**config.mk**
```make
export PLATFORM = ihp-sg13g2
export DESIGN_NAME = axi_sram_rd_slave
export DESIGN_NICKNAME = d
export VERILOG_FILES = /design/src/rtl/axi_sram_pkg.sv /design/src/rtl/axi_rd_addr_chk.sv /design/src/rtl/axi_sram_rd_slave.sv
export SDC_FILE = /design/constraint.sdc
export NUM_CORES = 1
export LEC_CHECK = 0
export ABC_CLOCK_PERIOD_IN_PS = 2700
export BUFFER_PORTS_ARGS = -buffer_cell sg13g2_buf_2
export CAP_MARGIN = 20
export CORE_ASPECT_RATIO = 2
export CORE_MARGIN = 20
export CORE_UTILIZATION = 47
export DETAILED_ROUTE_END_ITERATION = 8
export PLACE_DENSITY = 0.81
export SLEW_MARGIN = 40
export SYNTH_ARGS = -nofsm -noshare
export SYNTH_HDL_FRONTEND = slang
export SYNTH_SLANG_ARGS = --single-unit
```
**constraint.sdc**
```tcl
create_clock -name clk -period 2.7 [get_ports clk]
set_clock_uncertainty 0.2 [all_clocks]
set_input_delay 0.27 -clock clk [delete_from_list [all_inputs] [get_ports clk]]
set_output_delay 0.27 -clock clk [all_outputs]
set_load 0.01 [all_outputs]
```
**src/rtl/axi_sram_pkg.sv**
```systemverilog
// Shared types and constants for the single-beat AXI SRAM read slave.
// Holds the FSM encoding, AXI response codes and default parameters.
package axi_sram_pkg;

    localparam int          ADDR_W_DEF    = 32;
    localparam int          DATA_W_DEF    = 64;
    localparam int          ID_W_DEF      = 4;
    localparam logic [31:0] RAM_BYTES_DEF = 32'h0001_0000;

    localparam logic [1:0] RESP_OKAY   = 2'b00;
    localparam logic [1:0] RESP_SLVERR = 2'b10;

    typedef enum logic [1:0] {
        IDLE,
        REQ,
        DATA,
        RESP
    } state_t;

endpackage

```
**src/rtl/axi_rd_addr_chk.sv**
```systemverilog
// Combinational legality check for an incoming AR: range, size, alignment.
// Only instantiated when AXI_RD_ERR_CHK_EN is defined.
module axi_rd_addr_chk
    import axi_sram_pkg::*;
#(
    parameter int          ADDR_W    = ADDR_W_DEF,
    parameter logic [31:0] RAM_BYTES = RAM_BYTES_DEF
) (
    input  logic [ADDR_W-1:0] araddr,
    input  logic [2:0]        arsize,
    output logic              err
);

    logic [2:0] w_mask;

    always_comb begin
        w_mask = 3'b000;
        case (arsize)
            3'd1:    w_mask = 3'b001;
            3'd2:    w_mask = 3'b011;
            3'd3:    w_mask = 3'b111;
            default: w_mask = 3'b000;
        endcase
    end

    assign err = (araddr >= ADDR_W'(RAM_BYTES))
               | (arsize > 3'd3)
               | (|(araddr[2:0] & w_mask));

endmodule

```
**src/rtl/axi_sram_rd_slave.sv**
```systemverilog
// Single-beat AXI read responder in front of a 1-cycle-latency SRAM.
// Define AXI_RD_ERR_CHK_EN to reject illegal ARs with SLVERR.
module axi_sram_rd_slave
    import axi_sram_pkg::*;
#(
    parameter int          ADDR_W    = ADDR_W_DEF,
    parameter int          DATA_W    = DATA_W_DEF,
    parameter int          ID_W      = ID_W_DEF,
    parameter logic [31:0] RAM_BYTES = RAM_BYTES_DEF
) (
    input  logic              clk,
    input  logic              reset,
    input  logic [ID_W-1:0]   arid,
    input  logic [ADDR_W-1:0] araddr,
    input  logic [2:0]        arsize,
    input  logic              arvalid,
    output logic              arready,
    output logic [ID_W-1:0]   rid,
    output logic [DATA_W-1:0] rdata,
    output logic [1:0]        rresp,
    output logic              rlast,
    output logic              rvalid,
    input  logic              rready,
    output logic              ram_ren,
    output logic [ADDR_W-1:0] ram_raddr,
    input  logic [DATA_W-1:0] ram_rdata
);

    state_t            r_state;
    state_t            w_next;
    logic [ID_W-1:0]   r_id;
    logic [ADDR_W-1:0] r_addr;
    logic [2:0]        r_size;
    logic [DATA_W-1:0] r_rdata;
    logic [1:0]        r_rresp;
    logic              w_ar_hs;
    logic              w_unused;

`ifdef AXI_RD_ERR_CHK_EN
    logic w_err;

    axi_rd_addr_chk #(
        .ADDR_W    (ADDR_W),
        .RAM_BYTES (RAM_BYTES)
    ) u_chk (
        .araddr (araddr),
        .arsize (arsize),
        .err    (w_err)
    );
`endif

    // Latched size and sub-word address bits are kept for visibility only.
    assign w_unused = ^{r_addr[2:0], r_size, RAM_BYTES[0]};
    assign w_ar_hs  = arvalid & arready;

    always_ff @(posedge clk or posedge reset) begin
        if (reset) r_state <= IDLE;
        else       r_state <= w_next;
    end

    always_comb begin
        w_next = r_state;
        unique case (r_state)
            IDLE: begin
                if (w_ar_hs) begin
`ifdef AXI_RD_ERR_CHK_EN
                    w_next = w_err ? RESP : REQ;
`else
                    w_next = REQ;
`endif
                end
            end
            REQ:     w_next = DATA;
            DATA:    w_next = RESP;
            RESP:    if (rready) w_next = IDLE;
            default: w_next = IDLE;
        endcase
    end

    always_comb begin
        arready   = 1'b0;
        ram_ren   = 1'b0;
        ram_raddr = '0;
        rvalid    = 1'b0;
        unique case (r_state)
            IDLE: arready = ~reset;
            REQ: begin
                ram_ren   = 1'b1;
                ram_raddr = {r_addr[ADDR_W-1:3], 3'b000};
            end
            RESP:    rvalid = 1'b1;
            default: ;
        endcase
    end

    always_ff @(posedge clk or posedge reset) begin
        if (reset) begin
            r_id    <= '0;
            r_addr  <= '0;
            r_size  <= '0;
            r_rdata <= '0;
            r_rresp <= RESP_OKAY;
        end else begin
            unique case (r_state)
                IDLE: begin
                    if (w_ar_hs) begin
                        r_id   <= arid;
                        r_addr <= araddr;
                        r_size <= arsize;
`ifdef AXI_RD_ERR_CHK_EN
                        if (w_err) begin
                            r_rdata <= '0;
                            r_rresp <= RESP_SLVERR;
                        end
`endif
                    end
                end
                DATA: begin
                    r_rdata <= ram_rdata;
                    r_rresp <= RESP_OKAY;
                end
                default: ;
            endcase
        end
    end

    assign rid   = r_id;
    assign rdata = r_rdata;
    assign rresp = r_rresp;
    assign rlast = rvalid;

endmodule

```
After elaboration in Yosys (flattened, before gate mapping)

Cells that the tools add are included.

Bits in registers: 102
Input bits: 107
Output and inout bits: 106
Word-level logic and storage cells: 21

Eq/ne operators: 5
Muxes and demuxes: 7
Bitwise gates (word level): 2
Reduce and logical (&&, ||, !) cells: 3

Operator list:

| kind                                                | number |
|---|---|
| 2-to-1 mux 32 bit                                   | 1 |
| one-hot mux 2 bit (4 select lines)                  | 1 |
| equality test 2 bit, second input constant          | 2 |
| 2-to-1 mux 2 bit                                    | 2 |
| != test 2 bit, second input constant                | 2 |
| AND reduction 2 bit                                 | 2 |
| 2-to-1 mux 1 bit                                    | 3 |
| equality test 2 x 1 -> 1 bit, second input constant | 1 |
| logical NOT 2 bit                                   | 1 |
| bitwise AND 1 bit                                   | 1 |
| inverter 1 bit                                      | 1 |

Logic depth before layout (Yosys ltp)

Gate-level depths: netlist of the first run.

Depth in word-level cells: 5
Gate-level depth with buffers: 4
Depth with buffers taken out: 3

Least setup slack after synthesis of the first run

Ideal clock, no wire load.

Path type: register -> output
Start: register r_state[0]
End: output port ram_raddr[22]
Data arrival time: 654 ps
Required time: 2,230 ps
Setup slack: 1,576 ps
Cell stages (with the launch flop): 4
Path buffers: 1
Cells stage by stage: dfrbpq_1 -> nor2b_1 -> buf_1 -> and2_1

Longest elaborated chain between the ends: 2

Ends and longest elaborated chain:

| element                      | line                    | RTL |
|---|---|---|
| start: declaration           | axi_sram_rd_slave.sv:29 | `state_t r_state;` |
| start signal: assignment     | axi_sram_rd_slave.sv:58 | `else r_state <= w_next;` |
| equality test 2 x 1 -> 1 bit | axi_sram_rd_slave.sv:85 | `unique case (r_state)` |
| 2-to-1 mux 32 bit            | axi_sram_rd_slave.sv:85 |  |
| end: declaration             | axi_sram_rd_slave.sv:25 | `output logic [ADDR_W-1:0] ram_raddr,` |

No other way between the ends.

Worst setup path in the final report of the first run

Start: register r_state[0]
End: output port ram_raddr[20]

The elaborated chain is that of the path after synthesis.

==> results of run 1 <==
## registers in the layout, indices dropped and copies added (netlist names)
| signal | flops |
|---|---|
| r_addr | 29 |
| r_state | 2 |
| rdata | 64 |
| rid | 4 |
## cell type report
type | instances | area, µm²
Multi-Input combinational cell | 137 | 2130
Clock buffer | 17 | 749
Fill cell | 492 | 3410
Timing Repair Buffer | 335 | 3690
Clock inverter | 13 | 70.8
Sequential cell | 99 | 4850
Tie cell | 5 | 36.3
Inverter | 1 | 5.44
## stage by stage
stage | util [%] | setup slack, ns
5_1_grt | 77.2 | 0.535
4_1_cts | 77.2 | 0.705
2_1_floorplan | - | 0.317
3_5_place_dp | 61.0 | 1.03
6_report | 77.2 | 0.644
3_3_place_gp | 61.0 | 1.07
## logic make-up (layout without fill, tap and decap cells)
| group | Yosys count | after routing | synth area share (%) |
|---|---|---|---|
| and+or+nand+nor | 38 | 38 | 4.80 |
| other | 1 | 5 | 0.0995 |
| buffers and inverters | 20 | 366 | 4.20 |
| DFF | 99 | 99 | 66.5 |
| AOI/OAI and AO/OA | 2 | 2 | 0.249 |
| muxes | 97 | 97 | 24.2 |
## final timing paths
check	endpoint	startpoint	depth (start not counted)	slack [ns]
max	ram_raddr[20]	r_state[0]	6	0.64
min	r_state[0]	reset	4	0.04
max reg2reg	rdata[10]	r_state[1]	5	1.05
min reg2reg	r_addr[5]	r_addr[5]	1	0.12
max in group asynchronous	rdata[52]	reset	5	1.43
min in group asynchronous	rdata[49]	reset	2	0.13
## synth_stat cells
master    count
buf_8        10
nor2_1        1
mux2_1       94
mux2_2        3
and2_1       30
nor2b_1       2
tielo         1
nor2b_2       1
buf_1         9
nor2_2        1
o21ai_1       1
nand2b_1      1
dfrbpq_1     99
a21oi_1       1
inv_1         1
nand2_2       1
nor3_1        1
## metal layers
layer	part of all wire (%)	vias up	track usage, %
Metal1	-	1658	-
Metal2	57	1560	26.6
Metal3	41	72	13.4
Metal4	2.3	0	0.196
Metal5	0	-	0
## power groups by stage
stage / Combinational (mW) / Sequential [mW] / Clock, mW
final: 1.79 / 3.26 / 1.34
after global routing: 1.91 / 3.32 / 1.40
after CTS: 1.76 / 3.25 / 1.35
after detailed placement: 1.66 / 3.25 / 0
after global placement: 1.63 / 3.23 / 0
after floorplan: 0.948 / 3.30 / 0
## worst reg2reg max path: stages, from the launching register on
cell	delay [ns]
dfrbpq_1	0.25
nor2b_1	0.29
buf_2	0.21
buf_2	0.12
buf_1	0.22
mux2_1	0.24
## what timing repair did
item,CTS,global route
endpoints found under the hold margin,99,0
setup buffers,0,0
hold buffers,98,0
setup endpoints to repair,0,0
==> results.txt, run 1 <==
status: finished with violations
failing checks: max-fanout violations
Metal2 Wirelength: 11300 µm
HP Class: input port to register
global-route wire length before repair: 28700 µm
shortest period the worst path allows: 2.06 ns
Detailed Routing Iterations Pass 1: 4
CP Buf/Inv Count: 4
drt wl/cell: 32.7 µm
Slew @ Worst Pin: 0.271 ns
Routed WL: 19900 µm
f_max: 486 MHz
GR Overflow Total: 0
core area: 14900 µm²
H-tree Lvls: 4
Seq/Total Area, Yosys: 66.5%
Die Footprint: 27700 µm²
synth warn: 1
mapped cell area: 7300 µm²
share of layout cells above drive strength 1: 37.2%
Lkg Pwr: 352 nW
cell count after synthesis: 257
Placer Congestion: 0.591
Core Rows: 45
Critical Path Fanout Max: 8
nets: 703
Syn Area/Cell: 28.4 µm²
power density cells: 554 nW/µm²
Pint: 4.94 mW
Critical Path Max Stage Delay: 0.28 ns
sequential group share of total power: 51.1%
CP startpoint kind: register
dpl cells: 479
setup repair after global routing missed its margin: no
CP cell instances: nor2b_1 -> buf_1 -> buf_1 -> buf_1 -> and2_1 -> buf_2
peak supply drop: 0.00523 V
setup_tns: 0 ns
# DRC: 0
switching pwr: 1.45 mW
most used cell, CP: buf_1
Final ANT Viol Nets: 0
Tapcell Cnt: 0
most common cell after layout, fill and taps aside: buf_2
Final Hold Vio Count: 0
Metal3 wire length: 8090 µm
vias in the first global route: 3528
Design Area, Final: 11500 µm²
Post-Layout Cell Count: 607
port bufs: 201
Skew-Pair Late Insertion Delay: 0.29 ns
Clock Path Buffers: 2
die width: 128 µm
dpl cell area: 9110 µm²
max_slew headroom: 89.2%
routed via count: 3290
Die Ht: 216 µm
Hold WS: 0.0447 ns
post-CTS resize count: 0
post-synth top area share: 66.5%
Period Utilization, post-route: 76.1%
max-fanout violation count: 1
CP required: 2.23 ns
Crit path max-delay family: buffers and inverters
clock power share: 20.9%
slowest cell on the critical path: nor2b_1
wire length on Metal4: 464 µm
root buf cell: buf_8
GR Util All Layers: 9.74%
Sw Share: 22.7%
final total power: 6.39 mW
Area growth, synth to finish: 58.1%
vias per cell: 5.42
Setup-failing EPs final: 0
I/O Pins: 213
commonest cells after routing, fill and taps aside: 203 x buf_2, 99 x dfrbpq_1, 98 x dlygate4sd3_1
Yosys cell types: 17
top cells by area, synth: dfrbpq_1 66%, mux2_1 23%, and2_1 3.7%
clock-pin slew of the registers on the worst-case setup and hold paths: 0.03 ns
Slew Viols, Final: 0
max cap viols: 0
TritonCTS clock tree: done
CTS buffer count: 17
largest net degree at the start of global routing: 17
clock sink count: 99
CP endpoint kind: output pin
Starting Density: 48.8%
WS Path Type: register to output pin
DR iter-0 viols: 168
initial antenna violation count: 0
diode count: 0
flops & latches, synth: 99
area leader, netlist: dfrbpq_1
power share of the combinational group: 28.0%
HPWL Detailed: 13600 µm
CP arrival: 1.59 ns
No activity file was read; power rests on OpenSTA's default activity.
==> inputs of run 2 (changes only) <==
Settings changed: ABC_CLOCK_PERIOD_IN_PS 2700 to 2050.
Clock period 2.7 ns to 2.05 ns, I/O delays scaled along.
==> run 2 against run 1 <==
Against the previous run:
- the run still ends with max-fanout violations unresolved
- die area unchanged
- highest routed layer unchanged
- sequential share of layout area decreased by 0.20 points
- largest cell class unchanged
- register-to-register slack got worse by 0.46 ns
- global-route usage increased by 0.25 points
- wire length increased by 1.3%
- via count increased by 2.3%
==> results.txt, run 2 (synthesis results as in run 1) <==
most common cell after layout, fill and taps aside: buf_2
Final Hold Vio Count: 0 (unchanged)
Largest register FFs: 64 (unchanged)
vias in the first global route: 3569 (+1.2%)
status: finished with violations
switching pwr: 1.90 mW (+31%)
die width: 128 µm (unchanged)
largest net degree at the start of global routing: 17 (unchanged)
Sw Share: 22.6% (-0.088 points)
Placer Congestion: 0.612 (+3.6%)
routed via count: 3367 (+2.3%)
root buf cell: buf_8
Starting Density: 48.8% (unchanged)
port bufs: 201 (unchanged)
diode count: 0 (unchanged)
setup_tns: 0 ns (unchanged)
Tapcell Cnt: 0 (unchanged)
nets: 707 (+0.57%)
CP arrival: 1.41 ns (-0.18 ns)
clock power share: 20.9% (about the same)
CP endpoint kind: output pin
drt wl/cell: 32.9 µm (+0.65%)
Die Footprint: 27700 µm² (unchanged)
global-route wire length before repair: 29100 µm (+1.5%)
Filler cells: 470 (-4.5%)
max cap viols: 0 (unchanged)
peak supply drop: 0.00450 V (-14%)
CP required: 1.64 ns (-0.59 ns)
worst slack, placed: 0.592 ns (-0.434 ns)
sequential group share of total power: 51.2% (about the same)
Final ANT Viol Nets: 0 (unchanged)
Slew @ Worst Pin: 0.236 ns (-0.0352 ns)
power share of the combinational group: 27.9% (about the same)
Skew-Pair Late Insertion Delay: 0.29 ns (about the same)
clock sink count: 99 (unchanged)
max-fanout violation count: 1 (unchanged)
Critical Path Fanout Max: 8 (unchanged)
H-tree Lvls: 4 (unchanged)
Detailed Routing Iterations Pass 1: 5 (+1)
vias per cell: 5.51 (+1.7%)
Lkg Pwr: 352 nW (about the same)
commonest cells after routing, fill and taps aside: 203 x buf_2, 100 x dlygate4sd3_1, 99 x dfrbpq_1
# DRC: 0 (unchanged)
CTS buffer count: 17 (unchanged)
WS Path Type: register to output pin
Pint: 6.50 mW (+32%)
TritonCTS clock tree: done
setup repair after global routing missed its margin: no
Setup-failing EPs final: 0 (unchanged)
Period Utilization, post-route: 88.3%
max_slew headroom: 90.6% (+1.4 points)
post-route setup slack: 0.240 ns (-0.404 ns)
CP startpoint kind: register
GR Util All Layers: 9.99% (+0.25 points)
Routed WL: 20100 µm (+1.3%)
clock-pin slew of the registers on the worst-case setup and hold paths: 0.03 ns (about the same)
core area: 14900 µm² (unchanged)
HPWL Detailed: 13500 µm (-0.80%)
shortest period the worst path allows: 1.81 ns
f_max: 552 MHz
GR Overflow Total: 0 (unchanged)
HP Class: register to register
failing checks: max-fanout violations
initial antenna violation count: 0 (unchanged)
DR iter-0 viols: 216 (+29%)
Clock Path Buffers: 2 (unchanged)
Die Ht: 216 µm (unchanged)
Core Rows: 45 (unchanged)
I/O Pins: 213 (unchanged)
share of layout cells above drive strength 1: 37.3% (+0.084 points)
Area growth, synth to finish: 58.8%
power density cells: 725 nW/µm² (+31%)
Slew Viols, Final: 0 (unchanged)
run 2: layout make-up:
type                       count  area, µm²  area share, %
inverter                       1       7.26         0.0626
sequential                    99       4850           41.8
clock inverter                13       70.8          0.611
timing repair buffer         339       3740           32.3
multi-input combinational    137       2130           18.4
tie                            5       36.3          0.313
clock buffer                  17        749           6.47
run 2: power groups by stage:
stage | Clock, mW | Sequential, mW | Combinational [mW]
finish | 1.76 | 4.30 | 2.35
global route | 1.87 | 4.38 | 2.50
CTS | 1.78 | 4.28 | 2.31
detailed placement | 0 | 4.28 | 2.18
global placement | 0 | 4.26 | 2.14
floorplan | 0 | 4.34 | 1.25
run 2: worst max-delay path, stage by stage, from the launching register on:
cell      delay, ns
dfrbpq_1       0.24
nor2b_1        0.26
buf_1          0.22
buf_1          0.18
and2_1         0.12
buf_2          0.09
run 2: final timing paths:
path	slack, ns	depth (start not counted)	startpoint	endpoint
min reg2reg	0.11	1	rdata[53]	rdata[53]
max reg2reg	0.59	4	r_state[1]	rdata[47]
max in group asynchronous	0.68	5	reset	rdata[33]
max	0.24	5	r_state[0]	ram_raddr[13]
min in group asynchronous	0.39	3	reset	rdata[57]
min	0.11	1	rdata[53]	rdata[53]
run 2: what timing repair did:
item	4_1_cts	5_1_grt
setup buffers	0	0
gates resized for setup	0	0
endpoints found under the hold margin	101	0
hold buffers	100	0
endpoints found under the setup margin	0	0
run 2: layer usage:
layer	up-vias	wire, µm	track usage, %
Metal3	100	7910	13.4
Metal1	1658	-	-
Metal5	-	0	0
Metal4	0	751	0.505
Metal2	1609	11500	27.5
run 2: stage by stage:
| step | total power [mW] | hold slack (ns) | instances | cell area, µm² | util, % |
|---|---|---|---|---|---|
| 2_1_floorplan | 5.59 | 0.0779 | 261 | 7330 | - |
| 3_3_place_gp | 6.40 | 0.108 | 481 | 9140 | 61.2 |
| 3_5_place_dp | 6.47 | 0.109 | 481 | 9140 | 61.2 |
| 4_1_cts | 8.37 | 0.102 | 611 | 11600 | 77.6 |
| 5_1_grt | 8.74 | 0.121 | 611 | 11600 | 77.6 |
| 6_report | 8.40 | 0.114 | 611 | 11600 | 77.6 |
